==> src/rtl/ebus_pkg.sv <==
// Shared EBUS definitions for the EBOX transfer sequencer.
// State encoding, function codes and bus field widths.
package ebus_pkg;

  localparam int CS_W = 7;
  localparam int F_W  = 3;
  localparam int D_W  = 36;

  typedef enum logic [1:0] {
    IDLE,
    SETUP,
    DEMAND,
    RELEASE
  } ebus_state_e;

  localparam logic [0:F_W-1] CONO  = 3'o0;
  localparam logic [0:F_W-1] CONI  = 3'o1;
  localparam logic [0:F_W-1] DATAO = 3'o2;
  localparam logic [0:F_W-1] DATAI = 3'o3;

endpackage

==> src/rtl/ebus_xfer_timer.sv <==
// Loadable down-counter with zero flag.
// Shared by the setup hold and the demand timeout phases.
module ebus_xfer_timer #(
  parameter int CNT_W = 8
) (
  input  logic             clk,
  input  logic             rst,
  input  logic             load,
  input  logic [CNT_W-1:0] load_val,
  input  logic             dec,
  output logic             zero
);

  logic [CNT_W-1:0] cnt_q;

  always_ff @(posedge clk or posedge rst) begin
    if (rst) begin
      cnt_q <= '0;
    end else if (load) begin
      cnt_q <= load_val;
    end else if (dec && cnt_q != '0) begin
      cnt_q <= cnt_q - 1'b1;
    end
  end

  assign zero = (cnt_q == '0);

endmodule

==> src/rtl/ebus_xfer_ctl.sv <==
// EBOX-side EBUS transfer sequencer (DATAO/CONO, DATAI/CONI).
// CS/F/demand handshake with no-response timeout.
module ebus_xfer_ctl
  import ebus_pkg::*;
#(
  parameter int TIMEOUT_CYCLES = 64,
  parameter int SETUP_CYCLES   = 2,
  parameter int CNT_W          = 8
) (
  input  logic            eboxClk,
  input  logic            eboxReset,
  input  logic            start,
  input  logic            isWrite,
  input  logic [0:CS_W-1] devCS,
  input  logic [0:F_W-1]  func,
  input  logic            ebusXfer,
  input  logic [0:D_W-1]  ebusDataIn,
  output logic [0:CS_W-1] ebusCS,
  output logic [0:F_W-1]  ebusF,
  output logic            ebusDemand,
  output logic            CTL_adToEBUS_L,
  output logic            CTL_adToEBUS_R,
  output logic [0:D_W-1]  EBUS,
  output logic            busy,
  output logic            done,
  output logic            timeout
);

  ebus_state_e state_q, state_d;

  logic            wr_q, wr_d;
  logic [0:CS_W-1] cs_q, cs_d;
  logic [0:F_W-1]  f_q, f_d;
  logic            dem_q, dem_d;
  logic            drv_q, drv_d;
  logic [0:D_W-1]  data_q, data_d;
  logic            busy_q, busy_d;
  logic            done_q, done_d;
  logic            to_q, to_d;

  logic             t_load, t_dec, t_zero;
  logic [CNT_W-1:0] t_val;

  ebus_xfer_timer #(.CNT_W(CNT_W)) u_timer (
    .clk      (eboxClk),
    .rst      (eboxReset),
    .load     (t_load),
    .load_val (t_val),
    .dec      (t_dec),
    .zero     (t_zero)
  );

  always_ff @(posedge eboxClk or posedge eboxReset) begin
    if (eboxReset) begin
      state_q <= IDLE;
      wr_q    <= 1'b0;
      cs_q    <= '0;
      f_q     <= '0;
      dem_q   <= 1'b0;
      drv_q   <= 1'b0;
      data_q  <= '0;
      busy_q  <= 1'b0;
      done_q  <= 1'b0;
      to_q    <= 1'b0;
    end else begin
      state_q <= state_d;
      wr_q    <= wr_d;
      cs_q    <= cs_d;
      f_q     <= f_d;
      dem_q   <= dem_d;
      drv_q   <= drv_d;
      data_q  <= data_d;
      busy_q  <= busy_d;
      done_q  <= done_d;
      to_q    <= to_d;
    end
  end

  always_comb begin
    state_d = state_q;
    wr_d    = wr_q;
    cs_d    = cs_q;
    f_d     = f_q;
    data_d  = data_q;
    done_d  = 1'b0;
    to_d    = to_q;
    t_load  = 1'b0;
    t_dec   = 1'b0;
    t_val   = '0;

    unique case (state_q)
      IDLE: begin
        if (start) begin
          wr_d    = isWrite;
          cs_d    = devCS;
          f_d     = func;
          to_d    = 1'b0;
          t_load  = 1'b1;
          t_val   = CNT_W'(SETUP_CYCLES - 1);
          state_d = SETUP;
        end
      end
      SETUP: begin
        if (t_zero) begin
          t_load  = 1'b1;
          t_val   = CNT_W'(TIMEOUT_CYCLES - 1);
          state_d = DEMAND;
        end else begin
          t_dec = 1'b1;
        end
      end
      DEMAND: begin
        // An acknowledge on the last timeout cycle still counts as success.
        if (ebusXfer) begin
          if (!wr_q) data_d = ebusDataIn;
          state_d = RELEASE;
        end else if (t_zero) begin
          to_d    = 1'b1;
          state_d = RELEASE;
        end else begin
          t_dec = 1'b1;
        end
      end
      RELEASE: begin
        if (!ebusXfer) begin
          done_d  = !to_q;
          state_d = IDLE;
        end
      end
      default: state_d = IDLE;
    endcase

    if (state_d == IDLE) begin
      cs_d = '0;
      f_d  = '0;
    end
    busy_d = (state_d != IDLE);
    dem_d  = (state_d == DEMAND);
    drv_d  = busy_d && wr_d;
  end

  assign ebusCS         = cs_q;
  assign ebusF          = f_q;
  assign ebusDemand     = dem_q;
  assign CTL_adToEBUS_L = drv_q;
  assign CTL_adToEBUS_R = drv_q;
  assign EBUS           = data_q;
  assign busy           = busy_q;
  assign done           = done_q;
  assign timeout        = to_q;

endmodule

==> config.mk <==
export PLATFORM = asap7
export DESIGN_NAME = ebus_xfer_ctl
export DESIGN_NICKNAME = d
export VERILOG_FILES = /design/src/rtl/ebus_pkg.sv /design/src/rtl/ebus_xfer_timer.sv /design/src/rtl/ebus_xfer_ctl.sv
export SDC_FILE = /design/constraint.sdc
export NUM_CORES = 1
export LEC_CHECK = 0
export ABC_AREA = 1
export BUFFER_PORTS_ARGS = -buffer_cell BUFx2_ASAP7_75t_R
export CAP_MARGIN = 10
export CORE_MARGIN = 3
export CORE_UTILIZATION = 50
export CORNER = WC
export CTS_CLUSTER_SIZE = 14
export DETAILED_ROUTE_END_ITERATION = 10
export PLACE_DENSITY = 0.89
export SLEW_MARGIN = 0
export SYNTH_ARGS = -nofsm -noshare
export SYNTH_HDL_FRONTEND = slang
export SYNTH_SLANG_ARGS = --single-unit
==> constraint.sdc <==
# times in ps, capacitances in fF
create_clock -name eboxClk -period 440 [get_ports eboxClk]
set_input_delay 88 -clock eboxClk [delete_from_list [all_inputs] [get_ports eboxClk]]
set_output_delay 88 -clock eboxClk [all_outputs]
set_load 2 [all_outputs]
# --- Yosys cells after proc, flatten, opt, wreduce, memory -nomap -nowiden ---
# Cells that the tools add are included.
totals:
  reg_bits: 62
  output_inout_bits: 52
  in_bits: 51
classes:
  n_bitwise: 1
  n_addsub: 1
  n_reduce_logical: 15
  mux: 31
  n_eq_ne: 7
ops:
  columns: ["cell", "n"]
  rows:
  - ["two-way mux 7 bit", 3]
  - ["two-way mux 8 bit", 2]
  - ["two-way mux 1 bit", 12]
  - ["one-hot mux 6 bit (2 select lines)", 1]
  - ["two-way mux 2 bit", 5]
  - ["nonzero test 2 bit", 5]
  - ["two-way mux 3 bit", 3]
  - ["logical NOT 8 bit", 1]
  - ["one-hot mux 2 bit (4 select lines)", 1]
  - ["nonzero test 8 bit", 1]
  - ["subtractor 8 x 1 -> 8 bit, second input constant", 1]
  - ["== test 2 bit, second input constant", 3]
  - ["two-way mux 6 bit", 1]
  - ["inequality test 2 bit, second input constant", 3]
  - ["one-hot mux 1 bit (2 select lines)", 3]
  - ["logical NOT 2 bit", 2]
  - ["AND reduction 4 bit", 1]
  - ["AND reduction 3 bit", 1]
  - ["== test 2 x 1 -> 1 bit, second input constant", 1]
  - ["logical AND 1 bit", 2]
  - ["AND reduction 2 bit", 1]
  - ["logical NOT 1 bit", 1]
  - ["NOT 1 bit", 1]

# --- Longest topological paths before layout ---
# Gate-level depths: netlist of the first run.
logic_depth:
  word_depth: 7
  depth_mapped: 8
  ltp_nobuf: 7

# --- Cells and area by module ---
# Synthesis of the first run repeated with hierarchy kept, for this count alone.
hier_totals:
  hier_cells: 341
  hier_area_um2: 48.449
modules_own_cells:
  columns: ["module", "cells_each", "instances", "area_per_inst_um2"]
  rows:
  - ["ebus_xfer_ctl", 263, 1, 38.331]
  - ["ebus_xfer_timer", 78, 1, 10.119]

# --- Least setup slack after synthesis of the first run ---
# No wires, ideal clock.
synth_path:
  path_kind: "register to register"
  start: "register u_timer.cnt_q[3]"
  end: "register busy_q (netlist: busy)"
  setup_ps: 37.5
  stages_incl_launch_ff: 8
  setup_slack_ps: 58.6
  n_path_buf: 1
  synth_period_minus_slack_ps: 381.4
  arrival_time_ps: 343.9
  cell_sequence: "DFFASRHQNx1 -> NAND2x2 -> NOR2x2 -> NAND2x2 -> OR2x2 -> AOI21x1 -> BUFx6f -> NAND2x1"
synth_between:
  elab_chain_len: 5
  elab_cells_between_ends: 6
  cone_classes: "mux: 4; reduce/logical: 2"
synth_rtl:
  columns: ["element", "line_no", "text"]
  rows:
  - ["start, declared", "ebus_xfer_timer.sv:14", "logic [CNT_W-1:0] cnt_q;"]
  - ["start signal, assigned", "ebus_xfer_timer.sv:20", "cnt_q <= load_val;"]
  - ["start signal, assigned", "ebus_xfer_timer.sv:22", "cnt_q <= cnt_q - 1'b1;"]
  - ["logical NOT 8 bit *", "ebus_xfer_timer.sv:26", "assign zero = (cnt_q == '0);"]
  - ["two-way mux 2 bit", "ebus_xfer_ctl.sv:117", "end else if (t_zero) begin"]
  - ["two-way mux 2 bit", "ebus_xfer_ctl.sv:114", "if (ebusXfer) begin"]
  - ["one-hot mux 2 bit (4 select lines) *", "ebus_xfer_ctl.sv:91", "unique case (state_q)"]
  - ["nonzero test 2 bit *", "ebus_xfer_ctl.sv:137", "busy_d = (state_d != IDLE);"]
  - ["named net busy_d", "ebus_xfer_ctl.sv:37", "logic busy_q, busy_d;"]
  - ["end signal, assigned", "ebus_xfer_ctl.sv:73", "busy_q <= busy_d;"]
  - ["end, declared", "ebus_xfer_ctl.sv:37", null]
# Mark *: on every way through the listed nets, which the timed path passes. The rest lies on a longest branch.
# A chain may end at the register's enable or synchronous reset.

# --- Worst setup path after layout of the first run ---
layout_path:
  start: "register state_q[1]"
  end: "register u_timer.cnt_q[2]"
layout_between:
  elab_chain_len: 4
  elab_cells_between_ends: 9
  cone_classes: "eq/ne: 2; mux: 4; reduce/logical: 3"
layout_rtl:
  columns: ["element", "line_no", "text"]
  rows:
  - ["start, declared", "ebus_xfer_ctl.sv:29", "ebus_state_e state_q, state_d;"]
  - ["start signal, assigned", "ebus_xfer_ctl.sv:66", "state_q <= state_d;"]
  - ["== test 2 bit / == test 2 x 1 -> 1 bit (equally long branches)", "ebus_xfer_ctl.sv:91", null]
  - ["one-hot mux 1 bit (2 select lines)", "ebus_xfer_ctl.sv:91", null]
  - ["logical AND 1 bit", "ebus_xfer_timer.sv:21", "end else if (dec && cnt_q != '0) begin"]
  - ["nonzero test 2 bit (no source line)", null, null]
# Several ways; a longest one is shown, not always the timed one.

==> impl_metrics.sql, run 1 <==
INSERT INTO impl_metrics (metric_group, metric, value, unit) VALUES
('sta', 'totalNegativeSetupSlack', '0', 'ps'),
('finish', 'layout_fillers', '404', ''),
('synthesis', 'async_reset_ff_share', '100', '%'),
('synthesis', 'post_synth_main_area_contributors', 'DFFASRHQNx1 (52%), AO21x1 (8.2%), NOR2x1 (8.2%), INVx1 (6.7%), AOI21x1 (4.4%)', ''),
('sta', 'actual_slew_at_the_worst_max_slew_pin', '186', 'ps'),
('clocking', 'post_cts_resized', '0', ''),
('sta', 'grt_setup_unrepaired', 'false', ''),
('synthesis', 'synth.top_cell.area_share', '52.4', '%'),
('route', 'drt-pass1-iter-count', '2', ''),
('pwr', 'power_frac_clock', '11.7', '%'),
('placed_design', 'hpwlAfterDp', '871', 'µm'),
('route', 'wl_m4', '155', 'µm'),
('pwr', 'power.net_switching', '266', 'µW'),
('floorplanning', 'floorplan.die.width', '15.5', 'µm'),
('placed_design', 'placement.io_buffers', '102', ''),
('floorplanning', 'fp-row-count', '34', ''),
('finish', 'antennaDiodeCount', '0', ''),
('route', 'detail_route.wl_per_cell', '1.87', 'µm'),
('finish', 'fraction_of_layout_instances_using_a_drive_strength_above_1', '32.3', '%'),
('sta', 'finalClockSkew', '8.89', 'ps'),
('synthesis', 'synthMostInstantiatedCell', 'INVx1', ''),
('placed_design', 'dpl_cell_area', '56.5', 'µm²'),
('floorplanning', 'ioPinCount', '103', ''),
('floorplanning', 'core_area', '86.3', 'µm²'),
('critical_path', 'cp.required', '503', 'ps'),
('global_routing', 'pin_count_of_the_biggest_net_entering_global_routing', '53', ''),
('sta', 'worst_slew_margin_rel', '41.9', '%'),
('clocking', 'cts_inserted_buffers', '9', ''),
('route', 'via_count', '3219', ''),
('pwr', 'power-per-cell-area', '11300', 'nW/µm²'),
('clocking', 'cts_root_buffer', 'BUFx2', ''),
('finish', 'area_growth_syn_to_layout', '29.2', '%'),
('clocking', 'cts_htree_levels', '3', ''),
('synthesis', 'yosys.area.top_type', 'DFFASRHQNx1', ''),
('critical_path', 'worst-endpoint-arrival', '469', 'ps'),
('critical_path', 'highest_net_fanout_along_the_worst_path', '6', ''),
('clocking', 'max-clock-path-buffers', '2', ''),
('clocking', 'clock_latency_reported_for_the_late_side_of_the_worst_skew_pair', '94', 'ps'),
('finish', 'fin_cells', '563', ''),
('finish', 'design_area', '57.9', 'µm²'),
('clocking', 'post-cts-setup-buffers', '0', ''),
('run_status', 'run_status', 'complete, no violations', ''),
('route', 'route.antenna.remaining_nets', '0', ''),
('synthesis', 'synth_comb_area_leader', 'compound AO/OA/AOI/OAI gates', ''),
('sta', 'timing.final.crit_share', '92.2', '%'),
('critical_path', 'path_cells', 'INVx1 > AND3x1 > AOI21x1 > BUFx3 > INVx1 > NAND2x1 > AOI21x1', ''),
('synthesis', 'postSynthCellCount', '317', ''),
('synthesis', 'yosys.cell_types.count', '26', ''),
('critical_path', 'cp_slowest_cell', 'DFFASRHQNx1', ''),
('synthesis', 'syn_avg_cell_area', '0.142', 'µm²'),
('synthesis', 'yosys_register_bits', '62', ''),
('synthesis', 'synth_simple_gate_area_share', '18.2', '%'),
('placed_design', 'number_of_placed_cells_counting_well_taps', '545', ''),
('finish', 'postLayoutCoreUtil', '67.2', '%'),
('sta', 'finalSetupViolations', '0', ''),
('finish', 'final_nets', '541', ''),
('finish', 'area.sequential', '23.5', 'µm²'),
('critical_path', 'timing.setup.critical_path_class', 'flop to flop', ''),
('sta', 'max_clock_freq', '2.47', 'GHz'),
('run', 'timing.max_cap.violations', '0', ''),
('min_path', 'kind_of_path_behind_the_tightest_hold_check', 'input port to flop', ''),
('global_routing', 'gr-usage-m3', '8.68', '%'),
('global_routing', 'm4_usage', '3.78', '%'),
('synthesis', 'yosys_warnings', '1', ''),
('sta', 'post-route-worst-setup-slack', '34.5', 'ps'),
('pwr', 'comb_power_share', '50.5', '%'),
('global_routing', 'grt.overflow.total', '0', ''),
('sta', 'min_period', '406', 'ps'),
('route', 'drt_first_iter_violations', '105', ''),
('pwr', 'static-leakage-power', '0.509', 'µW'),
('pwr', 'netSwitchingFraction', '40.8', '%');
## metal layers
layer,vias to the layer above,share of wire (%)
M1,1245,-
M2,1715,35
M4,61,15
M5,0,9.6
M3,198,40
M7,-,0
M6,0,0
## sequential cells by signal, indices dropped and copies added (netlist names), 2 cells and up
signal and cells:
u_timer.cnt_q 8, state_q 2, ebusF 3, EBUS 36, ebusCS 7
## critical path: cells and delay by family (launching register included)
kind / cells / cell delay, ps
AO/OA/AOI/OAI: 2 / 64
flip-flops: 1 / 114
AND/OR/NAND/NOR: 2 / 74
buffers and inverters: 3 / 121
## logic make-up after synthesis
logic type,after synthesis
AOI/OAI and AO/OA,82
xor gates and xnor gates,1
DFF,62
and+or+nand+nor,84
buffers and inverters,87
other,1
## power groups by stage
stage          Clock [µW]  Combinational [µW]  Sequential [µW]
2_1_floorplan           0                 249              248
3_3_place_gp            0                 325              249
3_5_place_dp            0                 331              250
4_1_cts              77.0                 332              247
5_1_grt              81.6                 351              250
6_report             76.3                 329              246
## through the flow
stage,hold slack (ps),total power [µW]
after floorplan,96.1,498
after global placement,101,574
after detailed placement,105,581
after CTS,10.8,656
after global routing,3.51,683
final,13.8,652
## cell usage in the layout (no fill, tap or decap), types with 6 or more instances in the layout
cell / netlist / routed
AO21x1: 42 / 42
AOI21x1: 17 / 17
BUFx2: 6 / 122
DFFASRHQNx1: 62 / 62
INVx1: 69 / 68
NAND2x1: 21 / 21
NAND3x1: 6 / 6
NOR2x1: 42 / 42
OA21x2: 13 / 13
OAI21x1: 9 / 9
TIEHIx1: 1 / 62
## worst paths after layout
check / from / end / slack [ps] / cells after the start
worst max-delay path: state_q[1] / u_timer.cnt_q[2] / 34 / 7
min in group asynchronous: eboxReset / EBUS[29] / 24 / 2
worst max register to register: state_q[1] / u_timer.cnt_q[2] / 34 / 7
max in group asynchronous: eboxReset / EBUS[7] / 278 / 3
worst min-delay path: ebusDataIn[0] / EBUS[0] / 14 / 2
worst min register to register: timeout / done / 96 / 1
## area by class of cell
cell class,instances,area share [%]
tap,68,3.42
clock inverter,5,0.705
tie,62,4.68
sequential,62,40.6
multi-input combinational,167,28.5
timing repair buffer,116,15.0
inverter,72,5.59
clock buffer,11,1.56
No activity file was read; power rests on OpenSTA's default activity.
==> run 2: changes to the inputs <==
==> constraint.sdc (replaced) <==
# times in ps, capacitances in fF
create_clock -name eboxClk -period 470 [get_ports eboxClk]
set_input_delay 94 -clock eboxClk [delete_from_list [all_inputs] [get_ports eboxClk]]
set_output_delay 94 -clock eboxClk [all_outputs]
set_load 2 [all_outputs]
==> impl_metrics.sql, run 2 (synthesis results as in run 1) <==
INSERT INTO impl_metrics (metric_group, metric, value, unit) VALUES
('sta', 'worst_slew_margin_rel', '50.1', '%'),
('min_path', 'kind_of_path_behind_the_tightest_hold_check', 'input port to flop', ''),
('global_routing', 'grt_pass1_wl', '1.63', 'mm'),
('critical_path', 'timing.setup.critical_path_class', 'flop to flop', ''),
('sta', 'actual_slew_at_the_worst_max_slew_pin', '160', 'ps'),
('floorplanning', 'starting_density', '52.0', '%'),
('route', 'route.antenna.remaining_nets', '0', ''),
('route', 'via_count', '3217', ''),
('critical_path', 'path_cells', 'NAND2x2 > NOR2x2 > NAND2x2 > OR2x2 > AOI21x1 > BUFx2 > AOI21x1', ''),
('sta', 'totalNegativeSetupSlack', '0', 'ps'),
('global_routing', 'm4_usage', '3.86', '%'),
('clocking', 'clock_latency_reported_for_the_late_side_of_the_worst_skew_pair', '92', 'ps'),
('clocking', 'max-clock-path-buffers', '2', ''),
('sta', 'timing.final.max_slew_violations', '0', ''),
('global_routing', 'm2_track_usage_gr', '10.6', '%'),
('critical_path', 'endpoint_kind', 'flop', ''),
('global_routing', 'grt-busiest-layer', 'M2', ''),
('clocking', 'post_cts_resized', '0', ''),
('finish', 'final_common_cell', 'BUFx2', ''),
('critical_path', 'max_stage_delay', '130', 'ps'),
('clocking', 'clkSlewWorstSetupHoldPaths', '53', 'ps'),
('placed_design', 'hpwlAfterDp', '896', 'µm'),
('floorplanning', 'floorplan.die.width', '15.5', 'µm'),
('pwr', 'power-per-cell-area', '10500', 'nW/µm²'),
('sta', 'max_clock_freq', '2.31', 'GHz'),
('finish', 'design_area', '58.4', 'µm²'),
('sta', 'min_period', '432', 'ps'),
('pwr', 'static-leakage-power', '0.537', 'µW'),
('floorplanning', 'core_area', '86.3', 'µm²'),
('run_status', 'run_status', 'complete, no violations', ''),
('route', 'via_per_inst', '5.70', ''),
('pwr', 'internal_power', '362', 'µW'),
('global_routing', 'grt.overflow.total', '0', ''),
('clocking', 'numClockSinks', '62', ''),
('sta', 'finalHoldViolCount', '0', ''),
('pwr', 'comb_power_share', '50.0', '%'),
('floorplanning', 'chipHeight', '15.5', 'µm'),
('sta', 'timing.final.crit_share', '92.0', '%'),
('finish', 'largest_reg_flops', '36', ''),
('clocking', 'cts_inserted_buffers', '9', ''),
('floorplanning', 'floorplan.die_area', '239', 'µm²'),
('finish', 'fraction_of_layout_instances_using_a_drive_strength_above_1', '32.5', '%'),
('pwr', 'power_frac_clock', '12.1', '%'),
('global_routing', 'first_global_vias', '3012', ''),
('floorplanning', 'ioPinCount', '103', ''),
('placed_design', 'dpl_cell_area', '57.0', 'µm²'),
('sta', 'finalSetupViolations', '0', ''),
('placed_design', 'placement.io_buffers', '102', ''),
('clocking', 'cts_htree_levels', '3', ''),
('route', 'post-route-drc-count', '0', ''),
('run', 'timing.max_cap.violations', '0', ''),
('route', 'drt_first_iter_violations', '24', ''),
('sta', 'finalClockSkew', '8.27', 'ps'),
('floorplanning', 'fp-row-count', '34', ''),
('sta', 'grt_setup_unrepaired', 'false', ''),
('pwr', 'vdd_drop_max', '0.00319', 'V'),
('pwr', 'power.sequential.fraction', '38.0', '%'),
('critical_path', 'worst-endpoint-arrival', '495', 'ps'),
('route', 'drt-pass1-iter-count', '3', ''),
('critical_path', 'highest_net_fanout_along_the_worst_path', '7', ''),
('critical_path', 'cp.required', '533', 'ps'),
('global_routing', 'grt_usage', '5.27', '%'),
('finish', 'area_growth_syn_to_layout', '30.2', '%'),
('clocking', 'postCtsHoldBufs', '0', ''),
('finish', 'antennaDiodeCount', '0', ''),
('critical_path', 'critical_path.startpoint_type', 'flop', ''),
('clocking', 'post-cts-setup-buffers', '0', ''),
('finish', 'layout.cells.most_common_list', 'BUFx2 (118), INVx1 (68), DFFASRHQNx1 (62), TIEHIx1 (62)', ''),
('placed_design', 'gp_congestion', '0.525', ''),
('finish', 'final_nets', '542', ''),
('pwr', 'power.net_switching', '250', 'µW'),
('critical_path', 'cp_slowest_cell', 'DFFASRHQNx1', ''),
('clocking', 'tritoncts', 'done', ''),
('global_routing', 'gr-usage-m3', '8.69', '%'),
('route', 'detail_route.wl_per_cell', '1.86', 'µm'),
('route', 'drt-total-wl', '1.05', 'mm'),
('clocking', 'cts_root_buffer', 'BUFx2', ''),
('global_routing', 'pin_count_of_the_biggest_net_entering_global_routing', '37', ''),
('pwr', 'netSwitchingFraction', '40.8', '%');
-- run 2: cell types whose count changed in the layout (fill, tap and decap cells not counted) --
cell	previous run	this run
INVx3	5	4
INVx6	0	1
BUFx6f	3	7
BUFx2	122	118
INVx4	1	0
BUFx10	0	1
BUFx3	1	3
BUFx8	1	0
-- run 2: worst paths after layout --
kind	start	end	slack, ps	depth (start not counted)
setup reg to reg	u_timer.cnt_q[3]	CTL_adToEBUS_L	38	7
min in group asynchronous	eboxReset	EBUS[29]	27	2
max in group asynchronous	eboxReset	EBUS[22]	311	3
hold reg to reg	timeout	done	99	1
setup / recovery	u_timer.cnt_q[3]	CTL_adToEBUS_L	38	7
hold / removal	ebusDataIn[24]	EBUS[24]	19	2
-- run 2: final cells by class --
cell class | count | area [µm²]
multi-input cells | 167 | 16.5
fillers | 406 | 27.9
well taps | 68 | 1.98
clock inverters | 4 | 0.365
tie cells | 62 | 2.71
flip-flops and latches | 62 | 23.5
inverters | 72 | 3.24
repair buffers | 117 | 9.08
clock buffers | 12 | 1.01
-- run 2: power by group through the flow --
stage	Clock, µW	Sequential (µW)	Combinational, µW
2_1_floorplan	0	232	233
3_3_place_gp	0	235	304
3_5_place_dp	0	236	310
4_1_cts	74.4	233	311
5_1_grt	78.6	236	325
6_report	73.9	233	306
-- run 2: metal layers --
layer	up-vias	wire length (µm)
M7	-	0
M6	0	0
M5	0	94
M4	52	151
M3	195	426
M2	1723	378
M1	1247	-
-- run 2: per-stage QoR --
| step | power [µW] | hold WS [ps] | setup slack, ps | utilization, % | cells |
|---|---|---|---|---|---|
| after global placement | 539 | 104 | 55.0 | 66.1 | 548 |
| after global routing | 640 | 12.4 | 24.7 | 67.7 | 564 |
| final | 613 | 19.4 | 37.5 | 67.7 | 564 |
| after CTS | 618 | 19.1 | 39.2 | 67.7 | 564 |
| after detailed placement | 546 | 106 | 42.5 | 66.1 | 548 |
| after floorplan | 466 | 96.1 | 88.6 | - | 378 |
-- run 2: critical path, delay by kind of cell, from the launching register on --
kind | cells | cell delay [ps]
flops | 1 | 130
buf+inv | 1 | 60
compound gates | 2 | 59
simple gates | 4 | 152
==> run 3: changes to the inputs <==
--- a/config.mk
+++ b/config.mk
@@ -8,7 +8,7 @@
 export ABC_AREA = 1
 export BUFFER_PORTS_ARGS = -buffer_cell BUFx2_ASAP7_75t_R
 export CAP_MARGIN = 10
-export CORE_MARGIN = 3
+export CORE_ASPECT_RATIO = 1.4
 export CORE_UTILIZATION = 50
 export CORNER = WC
 export CTS_CLUSTER_SIZE = 14
==> impl_metrics.sql, run 3 (synthesis results as in run 1) <==
INSERT INTO impl_metrics (metric_group, metric, value, unit) VALUES
('critical_path', 'critical-path-top-cell-by-count', 'NAND2x2', ''),
('floorplanning', 'ioPinCount', '103', ''),
('global_routing', 'first_global_vias', '3185', ''),
('clocking', 'postCtsHoldBufs', '0', ''),
('floorplanning', 'floorplan.die_area', '132', 'µm²'),
('clocking', 'cts_root_buffer', 'BUFx4', ''),
('critical_path', 'critical_path.startpoint_type', 'flop', ''),
('finish', 'footprint_of_the_multi_input_gates', '16.5', 'µm²'),
('route', 'm2_wl', '277', 'µm'),
('clocking', 'numClockSinks', '62', ''),
('finish', 'layout_fillers', '421', ''),
('route', 'drt-pass1-iter-count', '3', ''),
('placed_design', 'hpwlAfterDp', '682', 'µm'),
('route', 'drt-total-wl', '847', 'µm'),
('critical_path', 'cp_top_family', 'simple AND/OR/NAND/NOR gates', ''),
('critical_path', 'cp_slowest_cell', 'DFFASRHQNx1', ''),
('sta', 'totalNegativeSetupSlack', '0', 'ps'),
('finish', 'final_nets', '534', ''),
('clocking', 'tritoncts', 'done', ''),
('critical_path', 'worst-endpoint-arrival', '481', 'ps'),
('min_path', 'kind_of_path_behind_the_tightest_hold_check', 'input port to flop', ''),
('floorplanning', 'core_area', '87.9', 'µm²'),
('route', 'detail_route.wl_per_cell', '1.49', 'µm'),
('clocking', 'cts_inserted_buffers', '9', ''),
('sta', 'min_period', '423', 'ps'),
('floorplanning', 'floorplan.die.width', '10.0', 'µm'),
('finish', 'final_common_cell', 'BUFx2', ''),
('finish', 'area.sequential', '23.5', 'µm²'),
('floorplanning', 'starting_density', '51.1', '%'),
('critical_path', 'path_cells', 'NAND2x2 > NOR2x2 > NAND2x2 > AOI21x1 > NAND2x1 > INVx2 > OAI21x1', ''),
('route', 'route.antenna.remaining_nets', '0', ''),
('finish', 'fraction_of_layout_instances_using_a_drive_strength_above_1', '31.2', '%'),
('route', 'via_per_inst', '5.52', ''),
('sta', 'finalHoldViolCount', '0', ''),
('floorplanning', 'fp-row-count', '41', ''),
('clocking', 'clock_latency_reported_for_the_late_side_of_the_worst_skew_pair', '89', 'ps'),
('sta', 'timing.final.crit_share', '89.9', '%'),
('pwr', 'power-per-cell-area', '10800', 'nW/µm²'),
('sta', 'finalClockSkew', '5.96', 'ps'),
('sta', 'grt_setup_unrepaired', 'false', ''),
('pwr', 'power.sequential.fraction', '36.6', '%'),
('finish', 'largest_reg_flops', '36', ''),
('critical_path', 'max_stage_delay', '126', 'ps'),
('global_routing', 'grt.overflow.total', '0', ''),
('pwr', 'power_frac_clock', '15.9', '%'),
('floorplanning', 'chipHeight', '13.2', 'µm'),
('pwr', 'comb_power_share', '47.4', '%'),
('route', 'm3WireLength', '421', 'µm'),
('sta', 'fin_hold_ws', '30.9', 'ps'),
('global_routing', 'pin_count_of_the_biggest_net_entering_global_routing', '73', ''),
('sta', 'timing.final.max_slew_violations', '0', ''),
('route', 'via_count', '3140', ''),
('critical_path', 'highest_net_fanout_along_the_worst_path', '5', ''),
('critical_path', 'endpoint_kind', 'flop', ''),
('critical_path', 'cp.required', '528', 'ps'),
('global_routing', 'grt_pass1_wl', '1.43', 'mm'),
('clocking', 'post_cts_resized', '0', ''),
('finish', 'antennaDiodeCount', '0', ''),
('finish', 'area_growth_syn_to_layout', '30.4', '%'),
('pwr', 'netSwitchingFraction', '38.3', '%'),
('run_status', 'run_status', 'complete, no violations', ''),
('run', 'timing.max_cap.violations', '0', ''),
('critical_path', 'critical_path_buf_inv_count', '1', ''),
('finish', 'layout.cells.most_common_list', 'BUFx2 (104), INVx1 (68), DFFASRHQNx1 (62), TIEHIx1 (62)', ''),
('pwr', 'power.net_switching', '243', 'µW'),
('clocking', 'max-clock-path-buffers', '2', ''),
('sta', 'worst_slew_margin_rel', '40.0', '%'),
('pwr', 'vdd_drop_max', '0.00287', 'V'),
('route', 'post-route-drc-count', '0', ''),
('route', 'drt_first_iter_violations', '88', ''),
('global_routing', 'grt_usage', '8.34', '%'),
('placed_design', 'placement.io_buffers', '102', ''),
('route', 'wl_m4', '100', 'µm'),
('critical_path', 'timing.setup.critical_path_class', 'flop to flop', ''),
('sta', 'max_clock_freq', '2.37', 'GHz'),
('placed_design', 'gp_congestion', '0.526', ''),
('clocking', 'clkSlewWorstSetupHoldPaths', '31', 'ps'),
('sta', 'finalSetupViolations', '0', ''),
('clocking', 'post-cts-setup-buffers', '0', ''),
('pwr', 'static-leakage-power', '0.516', 'µW'),
('sta', 'actual_slew_at_the_worst_max_slew_pin', '192', 'ps'),
('clocking', 'cts_htree_levels', '3', ''),
('pwr', 'internal_power', '391', 'µW');
## run 3: power by group through the flow
stage	combinational, µW	sequential (µW)	clock (µW)
finish	301	232	101
global route	318	236	106
CTS	303	233	101
detailed placement	302	235	0
global placement	295	234	0
floorplan	233	232	0
## run 3: path summary, 6_finish.rpt
path	slack, ps	cells past startpoint	start	end
max in group asynchronous	303	3	eboxReset	EBUS[0]
hold / removal	31	2	ebusDataIn[25]	EBUS[25]
setup / recovery	47	7	u_timer.cnt_q[3]	u_timer.cnt_q[1]
hold reg to reg	104	1	timeout	done
min in group asynchronous	40	2	eboxReset	EBUS[28]
setup reg to reg	47	7	u_timer.cnt_q[3]	u_timer.cnt_q[1]
## run 3: stage by stage
step / instance area [µm²] / instances / power [µW] / setup slack, ps / utilization, %
2_1_floorplan: 47.5 / 378 / 466 / 88.6 / -
3_3_place_gp: 56.5 / 554 / 529 / 64.6 / 64.3
3_5_place_dp: 56.5 / 554 / 537 / 52.0 / 64.3
4_1_cts: 58.5 / 569 / 637 / 48.4 / 66.6
5_1_grt: 58.5 / 569 / 660 / 30.7 / 66.6
6_report: 58.5 / 569 / 634 / 47.3 / 66.6
## run 3: final cells by class
class	instances	area share, %
flip-flops and latches	62	40.2
repair buffers	109	14.0
multi-input cells	167	28.2
tie cells	62	4.63
clock buffers	14	3.21
clock inverters	1	0.150
inverters	72	5.53
well taps	82	4.09
## run 3: metal layers
layer | GRT usage, % | part of all wire [%]
M2 | 17.3 | 33
M3 | 16.5 | 50
M4 | 3.55 | 12
M5 | 3.93 | 5.5
M6 | 0 | 0
M7 | 0 | 0
